**src/rtl/display_pkg.sv**
```systemverilog
// Shared types and constants for the 7-segment display driver and capture blocks.
package display_pkg;

  localparam int unsigned NUM_DIGITS = 4;
  localparam int unsigned SEG_W      = 8;
  localparam int unsigned SEL_W      = 4;
  localparam int unsigned IDX_W      = 2;
  localparam int unsigned CHAR_W     = 8;

  typedef enum logic [1:0] {
    ST_IDLE   = 2'd0,
    ST_SETTLE = 2'd1,
    ST_ACCEPT = 2'd2,
    ST_WAIT   = 2'd3
  } cap_state_e;

  // One synchronised bus sample: which digit is strobed and its normalised segments.
  typedef struct packed {
    logic [IDX_W-1:0] idx;
    logic [SEG_W-1:0] seg;
  } sample_t;

  // Active-high segment patterns, a=bit0 .. g=bit6.
  localparam logic [6:0] SEG_0     = 7'h3F;
  localparam logic [6:0] SEG_1     = 7'h06;
  localparam logic [6:0] SEG_2     = 7'h5B;
  localparam logic [6:0] SEG_3     = 7'h4F;
  localparam logic [6:0] SEG_4     = 7'h66;
  localparam logic [6:0] SEG_5     = 7'h6D;
  localparam logic [6:0] SEG_6     = 7'h7D;
  localparam logic [6:0] SEG_7     = 7'h07;
  localparam logic [6:0] SEG_8     = 7'h7F;
  localparam logic [6:0] SEG_9     = 7'h6F;
  localparam logic [6:0] SEG_A     = 7'h77;
  localparam logic [6:0] SEG_B     = 7'h7C;
  localparam logic [6:0] SEG_C     = 7'h39;
  localparam logic [6:0] SEG_D     = 7'h5E;
  localparam logic [6:0] SEG_E     = 7'h79;
  localparam logic [6:0] SEG_F     = 7'h71;
  localparam logic [6:0] SEG_DASH  = 7'h40;
  localparam logic [6:0] SEG_BLANK = 7'h00;

  localparam logic [7:0] CHAR_SPACE   = 8'h20;
  localparam logic [7:0] CHAR_UNKNOWN = 8'h3F;

  // True when exactly one select line is active.
  function automatic logic sel_is_onehot(input logic [SEL_W-1:0] sel);
    return (sel != 4'd0) && ((sel & (sel - 4'd1)) == 4'd0);
  endfunction

  // Index of the active line in a one-hot select; 0 for anything else.
  function automatic logic [IDX_W-1:0] sel_index(input logic [SEL_W-1:0] sel);
    logic [IDX_W-1:0] idx;
    idx = 2'd0;
    case (sel)
      4'b0010: idx = 2'd1;
      4'b0100: idx = 2'd2;
      4'b1000: idx = 2'd3;
      default: idx = 2'd0;
    endcase
    return idx;
  endfunction

endpackage

```
**src/rtl/four_char_capture_seg7_to_ascii.sv**
```systemverilog
// Combinational decode of an active-high 7-segment pattern to its ASCII character.
module seg7_to_ascii
  import display_pkg::*;
(
  input  logic [6:0]        pattern,
  output logic [CHAR_W-1:0] char_c,
  output logic              valid_c
);

  // Table lookup; unrecognised patterns report '?' and drop valid.
  always_comb begin
    char_c  = CHAR_UNKNOWN;
    valid_c = 1'b1;
    case (pattern)
      SEG_0:     char_c = 8'h30;
      SEG_1:     char_c = 8'h31;
      SEG_2:     char_c = 8'h32;
      SEG_3:     char_c = 8'h33;
      SEG_4:     char_c = 8'h34;
      SEG_5:     char_c = 8'h35;
      SEG_6:     char_c = 8'h36;
      SEG_7:     char_c = 8'h37;
      SEG_8:     char_c = 8'h38;
      SEG_9:     char_c = 8'h39;
      SEG_A:     char_c = 8'h41;
      SEG_B:     char_c = 8'h62;
      SEG_C:     char_c = 8'h43;
      SEG_D:     char_c = 8'h64;
      SEG_E:     char_c = 8'h45;
      SEG_F:     char_c = 8'h46;
      SEG_DASH:  char_c = 8'h2D;
      SEG_BLANK: char_c = CHAR_SPACE;
      default: begin
        char_c  = CHAR_UNKNOWN;
        valid_c = 1'b0;
      end
    endcase
  end

endmodule

```
**src/rtl/four_char_capture.sv**
```systemverilog
// Captures a multiplexed four-digit 7-segment bus and decodes each digit back to ASCII.
module four_char_capture
  import display_pkg::*;
#(
  parameter int unsigned SETTLE_CYCLES  = 4,
  parameter bit          SEG_ACTIVE_LOW = 1'b1,
  parameter bit          SEL_ACTIVE_LOW = 1'b1,
  parameter int unsigned TIMEOUT_CYCLES = 65535
) (
  input  logic              clk,
  input  logic              rst,
  input  logic [SEG_W-1:0]  segments,
  input  logic [SEL_W-1:0]  digit_select,
  output logic [CHAR_W-1:0] digit0,
  output logic [CHAR_W-1:0] digit1,
  output logic [CHAR_W-1:0] digit2,
  output logic [CHAR_W-1:0] digit3,
  output logic [NUM_DIGITS-1:0] dp,
  output logic              frame_done,
  output logic              decode_err,
  output logic              stalled
);

  localparam int unsigned BUS_W = SEL_W + SEG_W;
  localparam int unsigned CNT_W = $clog2(SETTLE_CYCLES + 1);
  localparam int unsigned TO_W  = $clog2(TIMEOUT_CYCLES + 1);
  // A fresh sample either starts settling or, with a one-cycle settle, is accepted at once.
  localparam cap_state_e LOAD_STATE = (SETTLE_CYCLES == 1) ? ST_ACCEPT : ST_SETTLE;

  logic [BUS_W-1:0] sync1_q, sync1_d, sync2_q, sync2_d;
  logic [SEL_W-1:0] sel_act;
  logic [SEG_W-1:0] seg_act;
  logic             sel_valid;
  sample_t          cur_sample;
  logic             same_sample;

  cap_state_e       state_q, state_d;
  sample_t          hold_q, hold_d;
  logic [CNT_W-1:0] cnt_q, cnt_d;
  logic [TO_W-1:0]  tout_q, tout_d;
  logic [NUM_DIGITS-1:0][CHAR_W-1:0] digit_q, digit_d;
  logic [NUM_DIGITS-1:0] dp_q, dp_d;
  logic [NUM_DIGITS-1:0] seen_q, seen_d;
  logic [NUM_DIGITS-1:0] seen_next;
  logic             frame_done_q, frame_done_d;
  logic             decode_err_q, decode_err_d;
  logic             stalled_q, stalled_d;
  logic             load_sample;

  logic [CHAR_W-1:0] dec_char;
  logic              dec_valid;

  // Two-stage synchroniser feed for all select and segment pins.
  always_comb begin
    sync1_d = {digit_select, segments};
    sync2_d = sync1_q;
  end

  // Synchroniser flops.
  always_ff @(posedge clk or posedge rst) begin
    if (rst) begin
      sync1_q <= '0;
      sync2_q <= '0;
    end else begin
      sync1_q <= sync1_d;
      sync2_q <= sync2_d;
    end
  end

  assign sel_act     = SEL_ACTIVE_LOW ? ~sync2_q[BUS_W-1:SEG_W] : sync2_q[BUS_W-1:SEG_W];
  assign seg_act     = SEG_ACTIVE_LOW ? ~sync2_q[SEG_W-1:0]     : sync2_q[SEG_W-1:0];
  assign sel_valid   = sel_is_onehot(sel_act);
  assign cur_sample  = '{idx: sel_index(sel_act), seg: seg_act};
  assign same_sample = (cur_sample == hold_q);

  seg7_to_ascii u_decode (
    .pattern (hold_q.seg[6:0]),
    .char_c  (dec_char),
    .valid_c (dec_valid)
  );

  // FSM state register.
  always_ff @(posedge clk or posedge rst) begin
    if (rst) state_q <= ST_IDLE;
    else     state_q <= state_d;
  end

  // FSM next-state: settle on a stable sample, accept once, then wait for a change.
  always_comb begin
    state_d = state_q;
    case (state_q)
      ST_IDLE: begin
        if (sel_valid) state_d = LOAD_STATE;
      end
      ST_SETTLE: begin
        if (!sel_valid)                               state_d = ST_IDLE;
        else if (!same_sample)                        state_d = LOAD_STATE;
        else if (cnt_q == CNT_W'(SETTLE_CYCLES - 1))  state_d = ST_ACCEPT;
      end
      ST_ACCEPT: state_d = ST_WAIT;
      ST_WAIT: begin
        if (!sel_valid)        state_d = ST_IDLE;
        else if (!same_sample) state_d = LOAD_STATE;
      end
      default: state_d = ST_IDLE;
    endcase
  end

  // FSM outputs and datapath: hold/count updates, digit write-back, frame and timeout tracking.
  always_comb begin
    hold_d       = hold_q;
    cnt_d        = cnt_q;
    digit_d      = digit_q;
    dp_d         = dp_q;
    seen_d       = seen_q;
    seen_next    = seen_q | (4'b0001 << hold_q.idx);
    frame_done_d = 1'b0;
    decode_err_d = decode_err_q;
    tout_d       = (tout_q == TO_W'(TIMEOUT_CYCLES)) ? tout_q : tout_q + TO_W'(1);

    load_sample = sel_valid &&
                  ((state_q == ST_IDLE) ||
                   (((state_q == ST_SETTLE) || (state_q == ST_WAIT)) && !same_sample));

    if (load_sample) begin
      hold_d = cur_sample;
      cnt_d  = CNT_W'(1);
    end else if ((state_q == ST_SETTLE) && sel_valid) begin
      cnt_d = cnt_q + CNT_W'(1);
    end

    if (state_q == ST_ACCEPT) begin
      digit_d[hold_q.idx] = dec_char;
      dp_d[hold_q.idx]    = hold_q.seg[7];
      tout_d              = '0;
      if (!dec_valid) decode_err_d = 1'b1;
      if (seen_next == 4'b1111) begin
        frame_done_d = 1'b1;
        seen_d       = '0;
      end else begin
        seen_d = seen_next;
      end
    end

    stalled_d = (tout_d == TO_W'(TIMEOUT_CYCLES));
  end

  // Datapath and registered output flops.
  always_ff @(posedge clk or posedge rst) begin
    if (rst) begin
      hold_q       <= '0;
      cnt_q        <= '0;
      tout_q       <= '0;
      digit_q      <= {NUM_DIGITS{CHAR_SPACE}};
      dp_q         <= '0;
      seen_q       <= '0;
      frame_done_q <= 1'b0;
      decode_err_q <= 1'b0;
      stalled_q    <= 1'b0;
    end else begin
      hold_q       <= hold_d;
      cnt_q        <= cnt_d;
      tout_q       <= tout_d;
      digit_q      <= digit_d;
      dp_q         <= dp_d;
      seen_q       <= seen_d;
      frame_done_q <= frame_done_d;
      decode_err_q <= decode_err_d;
      stalled_q    <= stalled_d;
    end
  end

  assign digit0     = digit_q[0];
  assign digit1     = digit_q[1];
  assign digit2     = digit_q[2];
  assign digit3     = digit_q[3];
  assign dp         = dp_q;
  assign frame_done = frame_done_q;
  assign decode_err = decode_err_q;
  assign stalled    = stalled_q;

endmodule

```
**config.mk**
```make
export PLATFORM = asap7
export DESIGN_NAME = four_char_capture
export DESIGN_NICKNAME = d
export VERILOG_FILES = /design/src/rtl/display_pkg.sv /design/src/rtl/four_char_capture_seg7_to_ascii.sv /design/src/rtl/four_char_capture.sv
export SDC_FILE = /design/constraint.sdc
export NUM_CORES = 1
export LEC_CHECK = 0
export BUFFER_PORTS_ARGS = -buffer_cell BUFx2_ASAP7_75t_R
export CAP_MARGIN = 20
export CORE_MARGIN = 1
export CORE_UTILIZATION = 40
export CORNER = TC
export DETAILED_ROUTE_END_ITERATION = 8
export MAX_ROUTING_LAYER = M5
export PLACE_DENSITY = 0.7
export SLEW_MARGIN = 10
export SYNTH_ARGS = -nofsm -noshare
export SYNTH_HDL_FRONTEND = slang
export SYNTH_HIERARCHICAL = 1
export SYNTH_MINIMUM_KEEP_SIZE = 0
export SYNTH_SLANG_ARGS = --single-unit
```
**constraint.sdc**
```tcl
# times in ps, capacitances in fF
create_clock -name clk -period 380 [get_ports clk]
set_input_delay 19 -clock clk [delete_from_list [all_inputs] [get_ports clk]]
set_output_delay 19 -clock clk [all_outputs]
set_load 2 [all_outputs]
```
==> results of run 1 <==
[sequential cells by signal, summed over array words and instances (netlist names)]
name        flops
cnt_q           3
decode_err      1
digit0          8
digit1          8
digit2          8
digit3          8
dp              4
frame_done      1
hold_q         10
seen_q          4
stalled         1
state_q         2
sync1_q        12
sync2_q        12
tout_q         16
[where the power goes]
group | leakage (nW) | internal (W) | total (W) | switching (W)
clock | 1.95 | 0.0000722 | 0.000169 | 0.0000967
combinational | 42.7 | 0.000296 | 0.000608 | 0.000313
sequential | 16.5 | 0.000400 | 0.000494 | 0.0000940
total | 61.1 | 0.000768 | 0.00127 | 0.000503
[what timing repair did]
action                                 4_1_cts  5_1_grt
hold buffers                                50        0
endpoints found under the hold margin       48        0
setup endpoints to repair                    0        0
setup buffers                                0        0
[final cells by class]
class | count | area share, %
sequential | 98 | 40.0
clock buffer | 15 | 1.68
multi-input combinational | 307 | 36.6
tie | 99 | 4.67
clock inverter | 1 | 0.110
tap | 102 | 3.21
timing repair buffer | 116 | 9.34
inverter | 92 | 4.37
[metal layers]
| layer | share of wire, % | vias up | wire length (um) |
|---|---|---|---|
| M1 | - | 2044 | - |
| M2 | 41 | 2949 | 561 |
| M3 | 49 | 210 | 676 |
| M4 | 7.7 | 24 | 106 |
| M5 | 1.9 | 0 | 26 |
| M6 | 0 | 0 | 0 |
| M7 | 0 | - | 0 |
[cells in the final DEF, fill, tap and decap left out, types with 9 or more instances in the layout]
cell and count:
BUFx3 14, OR3x1 22, DFFASRHQNx1 98, OR4x1 22, XOR2x2 15, NAND2x1 57
OAI21x1 10, TIEHIx1 98, INVx1 91, OA21x2 46, BUFx4 9, NOR2x1 14
BUFx2 106, AND2x2 12, AND4x1 16, AND3x1 15
[cell families (layout without fill, tap and decap cells)]
logic type	count (synthesis)	in the layout	synth area share (%)
AND/OR/NAND/NOR	187	187	23.5
buffers and inverters	121	224	8.37
AO/OA/AOI/OAI	101	101	16.3
flip-flops	98	98	47.8
XOR/XNOR	19	19	3.96
other	2	99	0.113
[stage by stage]
step | power, W | hold WS, ps
detailed placement | 0.00110 | 24.5
global placement | 0.00109 | 24.4
finish | 0.00127 | 10.4
CTS | 0.00128 | 11.4
floorplan | 0.000994 | 8.62
global route | 0.00132 | 10.8
[path summary, 6_finish.rpt]
path,depth (start not counted),slack (ps),to,from
worst max register to register,8,22,digit0[1],hold_q[5]
min in group clk,5,17,sync1_q[3],segments[3]
worst max-delay path,8,22,digit0[1],hold_q[5]
max in group asynchronous,5,257,sync1_q[11],rst
worst min register to register,1,46,sync2_q[1],sync1_q[1]
worst min-delay path,4,10,tout_q[8],rst
[tightest hold or removal path: stages]
cell and delay, ps:
BUFx2 15, BUFx2 17, BUFx2 19, INVx3 44
==> metrics, run 1 <==
clk sinks 98; Slew Limit Fails 0; Die ar. approximately 250 sq um; Worst Tran Pin Value about 150 ps; M4 Use GR between 1.5 and 2%; count of different cell masters after synthesis between 40 and 50; worst hold path type in -> async; clk buf depth 2; Layout fillers between 900 and 1000; RSZ-0062 raised after global routing no; largest driver fanout on the critical path 11; Worst Setup Start Kind flop; GPL Wtd Cong approximately 0.6; final core utilization 48.5%; slew margin rel. 54.6%; io pins between 50 and 60; Area contributors post-synth DFFASRHQNx1 (48%), NAND2x1 (6.4%), OA21x2 (6.0%), INVx1 (5.2%), XOR2x2 (3.1%); Worst path slowest cell DFFASRHQNx1; post-cts sizing count 0; CP Capture Type flop; CTS clk-pin slew, worst paths 28 ps; crit-path leading delay family simple AND/OR/NAND/NOR gates; Remaining DRCs 0; Cell Area, Synth between 70 and 80 sq um; total CTS buffers 9; Async S/R FF share, synth 100%; peak supply drop 3480 uV; first-pass GRT wire length 2.27 mm; Worst path max stage delay roughly 75 ps; largest net degree at the start of global routing 43; share of layout cells above drive strength 1 around a third; setup tns final 0 ps; period utilization a little over nine tenths; most used cell, CP INVx1; Routed Antenna Nets 0; post-DP HPWL around 960 um; CTS tree done; FF/Latch Area roughly 37 sq um; maxcap violations 0; final setup violation count 0; Critical Path RT around 430 ps; most frequent cell after synthesis DFFASRHQNx1; via count about 5200; DR WL/cell ~1.7 um; Most Used Layer, Global Route M2; vias in the first global route roughly 4900; Final Hold Fails 0; port buffer count 52; Post-DP Area around 87 sq um; Setup CP Type reg -> reg; GRT M3 Usage roughly 14%; power per cell area 13700 nW/um^2; crit path DAT ~410 ps; clk_skew around 4.8 ps; Total GRT Usage 8.86%; Non-Filler Instances slightly above 800; post-synthesis sequential area ratio 47.8%; row count 51; max frequency between 2000 and 3000 MHz; antenna cell count 0; initial core utilization around 41%; Detailed Route WL about 1.4 mm; flops & latches, synth 98; Syn. warnings 33; outcome completed; setup slack at placement 31.4 ps; initial detailed-routing violation count approximately 150; core area around 190 sq um; die height 15.9 um; number of vias per cell between 6 and 7; gr ovfl total 0; Synth top area share approximately 48%; Post-synth top cells DFFASRHQNx1 (98), INVx1 (92), NAND2x1 (57), OA21x2 (46); Syn Area/Cell around 0.15 sq um; CP cell instances INVx1, INVx1, AND5x1, AOI22x1, AND3x1, NAND3x2, NAND2x1, OA21x2; Yosys top cell by area DFFASRHQNx1; Top FF cell, synth DFFASRHQNx1; P&R area growth vs syn 19.4%; Synth Instances ~530; H-tree lvl count 3; Initial DRT Pass Iterations 3; Final #Nets 737; Final WS setup around 22 ps; Crit path buffers/inverters 2; design area 92.8 sq um; Placed Cells between 700 and 800; width of the die between 15 and 20 um; M2 usage in global routing 15.7%; CTS root buf BUFx4; Leak Pwr a little over 60 nW; Clock Latency Late Sink between 60 and 70 ps; Multi-input gate area between 30 and 40 sq um; min Tclk post-route roughly 360 ps
Note: power is estimated with default switching activity, not from simulation.
==> inputs of run 2 (changes only) <==
--- a/config.mk
+++ b/config.mk
@@ -12,10 +12,8 @@
 export CORNER = TC
 export DETAILED_ROUTE_END_ITERATION = 8
 export MAX_ROUTING_LAYER = M5
-export PLACE_DENSITY = 0.7
+export PLACE_DENSITY = 0.71
 export SLEW_MARGIN = 10
 export SYNTH_ARGS = -nofsm -noshare
 export SYNTH_HDL_FRONTEND = slang
-export SYNTH_HIERARCHICAL = 1
-export SYNTH_MINIMUM_KEEP_SIZE = 0
 export SYNTH_SLANG_ARGS = --single-unit
==> metrics, run 2 <==
clk_skew ~4.2 ps; Flop pwr share between 40% and 50%; Detailed Route WL about 1.2 mm; core area ~170 sq um; initial detailed-routing violation count 182; Setup CP Type reg -> reg; antenna cell count 0; Final WS setup roughly 25 ps; Synth top area share between 50 and 60%; Sw Pwr just under 0.0002 W; via count 4650; Area contributors post-synth DFFASRHQNx1 (52%), OA21x2 (5.9%), INVx1 (4.6%), XOR2x2 (3.5%), OR3x1 (3.2%); Die ar. between 200 and 250 sq um; port buffer count between 40 and 50; Critical Path RT about 440 ps; row count 48; most frequent cell after synthesis DFFASRHQNx1; clk buf depth 2; peak supply drop 2310 uV; number of vias per cell between 6 and 7; setup tns final 0 ps; most frequent cells in the layout BUFx2 (100), DFFASRHQNx1 (94), TIEHIx1 (94), INVx1 (72), OA21x2 (40); maxcap violations 0; Syn Area/Cell between 0.15 and 0.2 sq um; GPL Wtd Cong slightly above 0.6; Synth Instances between 400 and 500; final setup violation count 0; worst hold path type in -> async; Total GRT Usage approximately 8.8%; Async S/R FF share, synth between 90% and 100%; Yosys top cell by area DFFASRHQNx1; commonest non-fill, non-tap cell in the layout BUFx2; DR WL/cell around 1.6 um; Post-synth top cells DFFASRHQNx1 (94), INVx1 (73), OA21x2 (40), OR3x1 (25), NAND2x1 (24); hold_buf cts 40; post-DP HPWL 864 um; crit path DAT 412 ps; largest net degree at the start of global routing 50; logic gate share of total power a little over a quarter; Routed Antenna Nets 0; CP Capture Type flop; Worst Tran Pin Value roughly 190 ps; RSZ-0062 raised after global routing no; setup slack at placement between 30 and 40 ps; Worst Setup Start Kind flop; CTS root buf BUFx4; period utilization between 90 and 100%; Cell Area, Synth between 60 and 70 sq um; H-tree lvl count 3; Top FF cell, synth DFFASRHQNx1; Slew Limit Fails 0; biggest regs tout_q x16, sync1_q x12, sync2_q x12; post-cts sizing count 0; gr ovfl total 0; flops & latches, synth 94; outcome completed; Non-Filler Instances approximately 740; vias in the first global route 4365; die height ~15 um; io pins 53; Final #Nets ~660; count of different cell masters after synthesis 37; Clock Latency Late Sink ~64 ps; P&R area growth vs syn 20.4%; clk sinks 94; largest driver fanout on the critical path 14; setup bufs post-CTS 0; Largest register FFs 16; CTS clk-pin slew, worst paths approximately 25 ps; post-synthesis sequential area ratio 51.7%; Final Hold Fails 0; total CTS buffers 9; share of layout cells above drive strength 1 a little over a third; Int Pwr ~0.00036 W; width of the die between 15 and 20 um; min Tclk post-route about 360 ps; clock power share 26.9%; switching power share of the total between 30% and 40%; slew margin rel. 41.6%; max frequency between 2000 and 3000 MHz; Leak Pwr about 60 nW; Initial DRT Pass Iterations 3; Syn. warnings 1; first-pass GRT wire length between 2 and 2.5 mm; Remaining DRCs 0; FF-to-FF path depth 6; initial core utilization about two fifths; power per cell area between 6000 and 7000 nW/um^2; Placed Cells roughly 680; CTS tree done; most flop-heavy register tout_q
[run 2: changes by cell type in the layout (fill, tap and decap cells not counted), sizes merged, moves of 8 or more]
cell and delta:
AND2 +11, AND4 -12, AO21 +14, BUF -15
INV -18, NAND2 -33, OR2 +8
[run 2: cell families after synthesis]
logic type | count (synthesis) | synth area share, %
flops | 94 | 51.7
other cells | 2 | 0.127
compound gates | 90 | 14.2
simple gates | 151 | 21.4
xor+xnor | 21 | 4.89
buf+inv | 99 | 7.72
[run 2: power groups by stage]
stage / logic (W) / clock network [W] / registers, W
floorplan: 0.000143 / 0 / 0.000245
global placement: 0.000138 / 0 / 0.000259
detailed placement: 0.000140 / 0 / 0.000260
CTS: 0.000147 / 0.000152 / 0.000254
global route: 0.000157 / 0.000162 / 0.000256
finish: 0.000150 / 0.000149 / 0.000254
[run 2: area by class of cell]
class,count,area (sq um)
repair buffers,104,7.73
well taps,96,2.80
multi-input cells,262,27.9
flip-flops and latches,94,35.6
clock buffers,12,1.27
fillers,865,86.4
tie cells,98,4.29
clock inverters,1,0.0875
inverters,74,3.30
[run 2: path summary, 6_finish.rpt]
kind / start / slack [ps] / to
min reg2reg: sync1_q[8] / 46 / sync2_q[8]
max in group asynchronous: rst / 245 / cnt_q[2]
min in group clk: segments[6] / 20 / sync1_q[6]
max reg2reg: hold_q[6] / 25 / digit0[0]
max: hold_q[6] / 25 / digit0[0]
min: rst / 7 / tout_q[3]
[run 2: routing by layer]
layer  share of wire [%]  vias to the layer above  routed length [um]  track usage [%]
M1                     -                     1776                   -                -
M2                    39                     2617                 474             15.4
M3                    50                      233                 613             13.5
M4                   8.9                       24                 109             2.27
M5                   2.0                        0                  24             1.84
M6                     0                        0                   0                -
M7                     0                        -                   0                -
[run 2: critical path, cell delays in order (launching register included)]
cell and delay (ps):
DFFASRHQNx1 107, OR3x1 51, OR4x1 47, OA211x2 50, AND2x4 33, AOI211x1 39
AOI21x1 18
[run 2: through the flow]
step | utilization, % | instance area [sq um] | hold WS [ps] | power (W)
floorplan | - | 73.1 | 8.62 | 0.000388
global placement | 46.0 | 78.0 | 24.4 | 0.000397
detailed placement | 46.0 | 78.0 | 24.5 | 0.000400
CTS | 48.6 | 82.2 | 0.104 | 0.000553
global route | 49.0 | 83.0 | 11.1 | 0.000575
finish | 49.0 | 83.0 | 6.87 | 0.000553
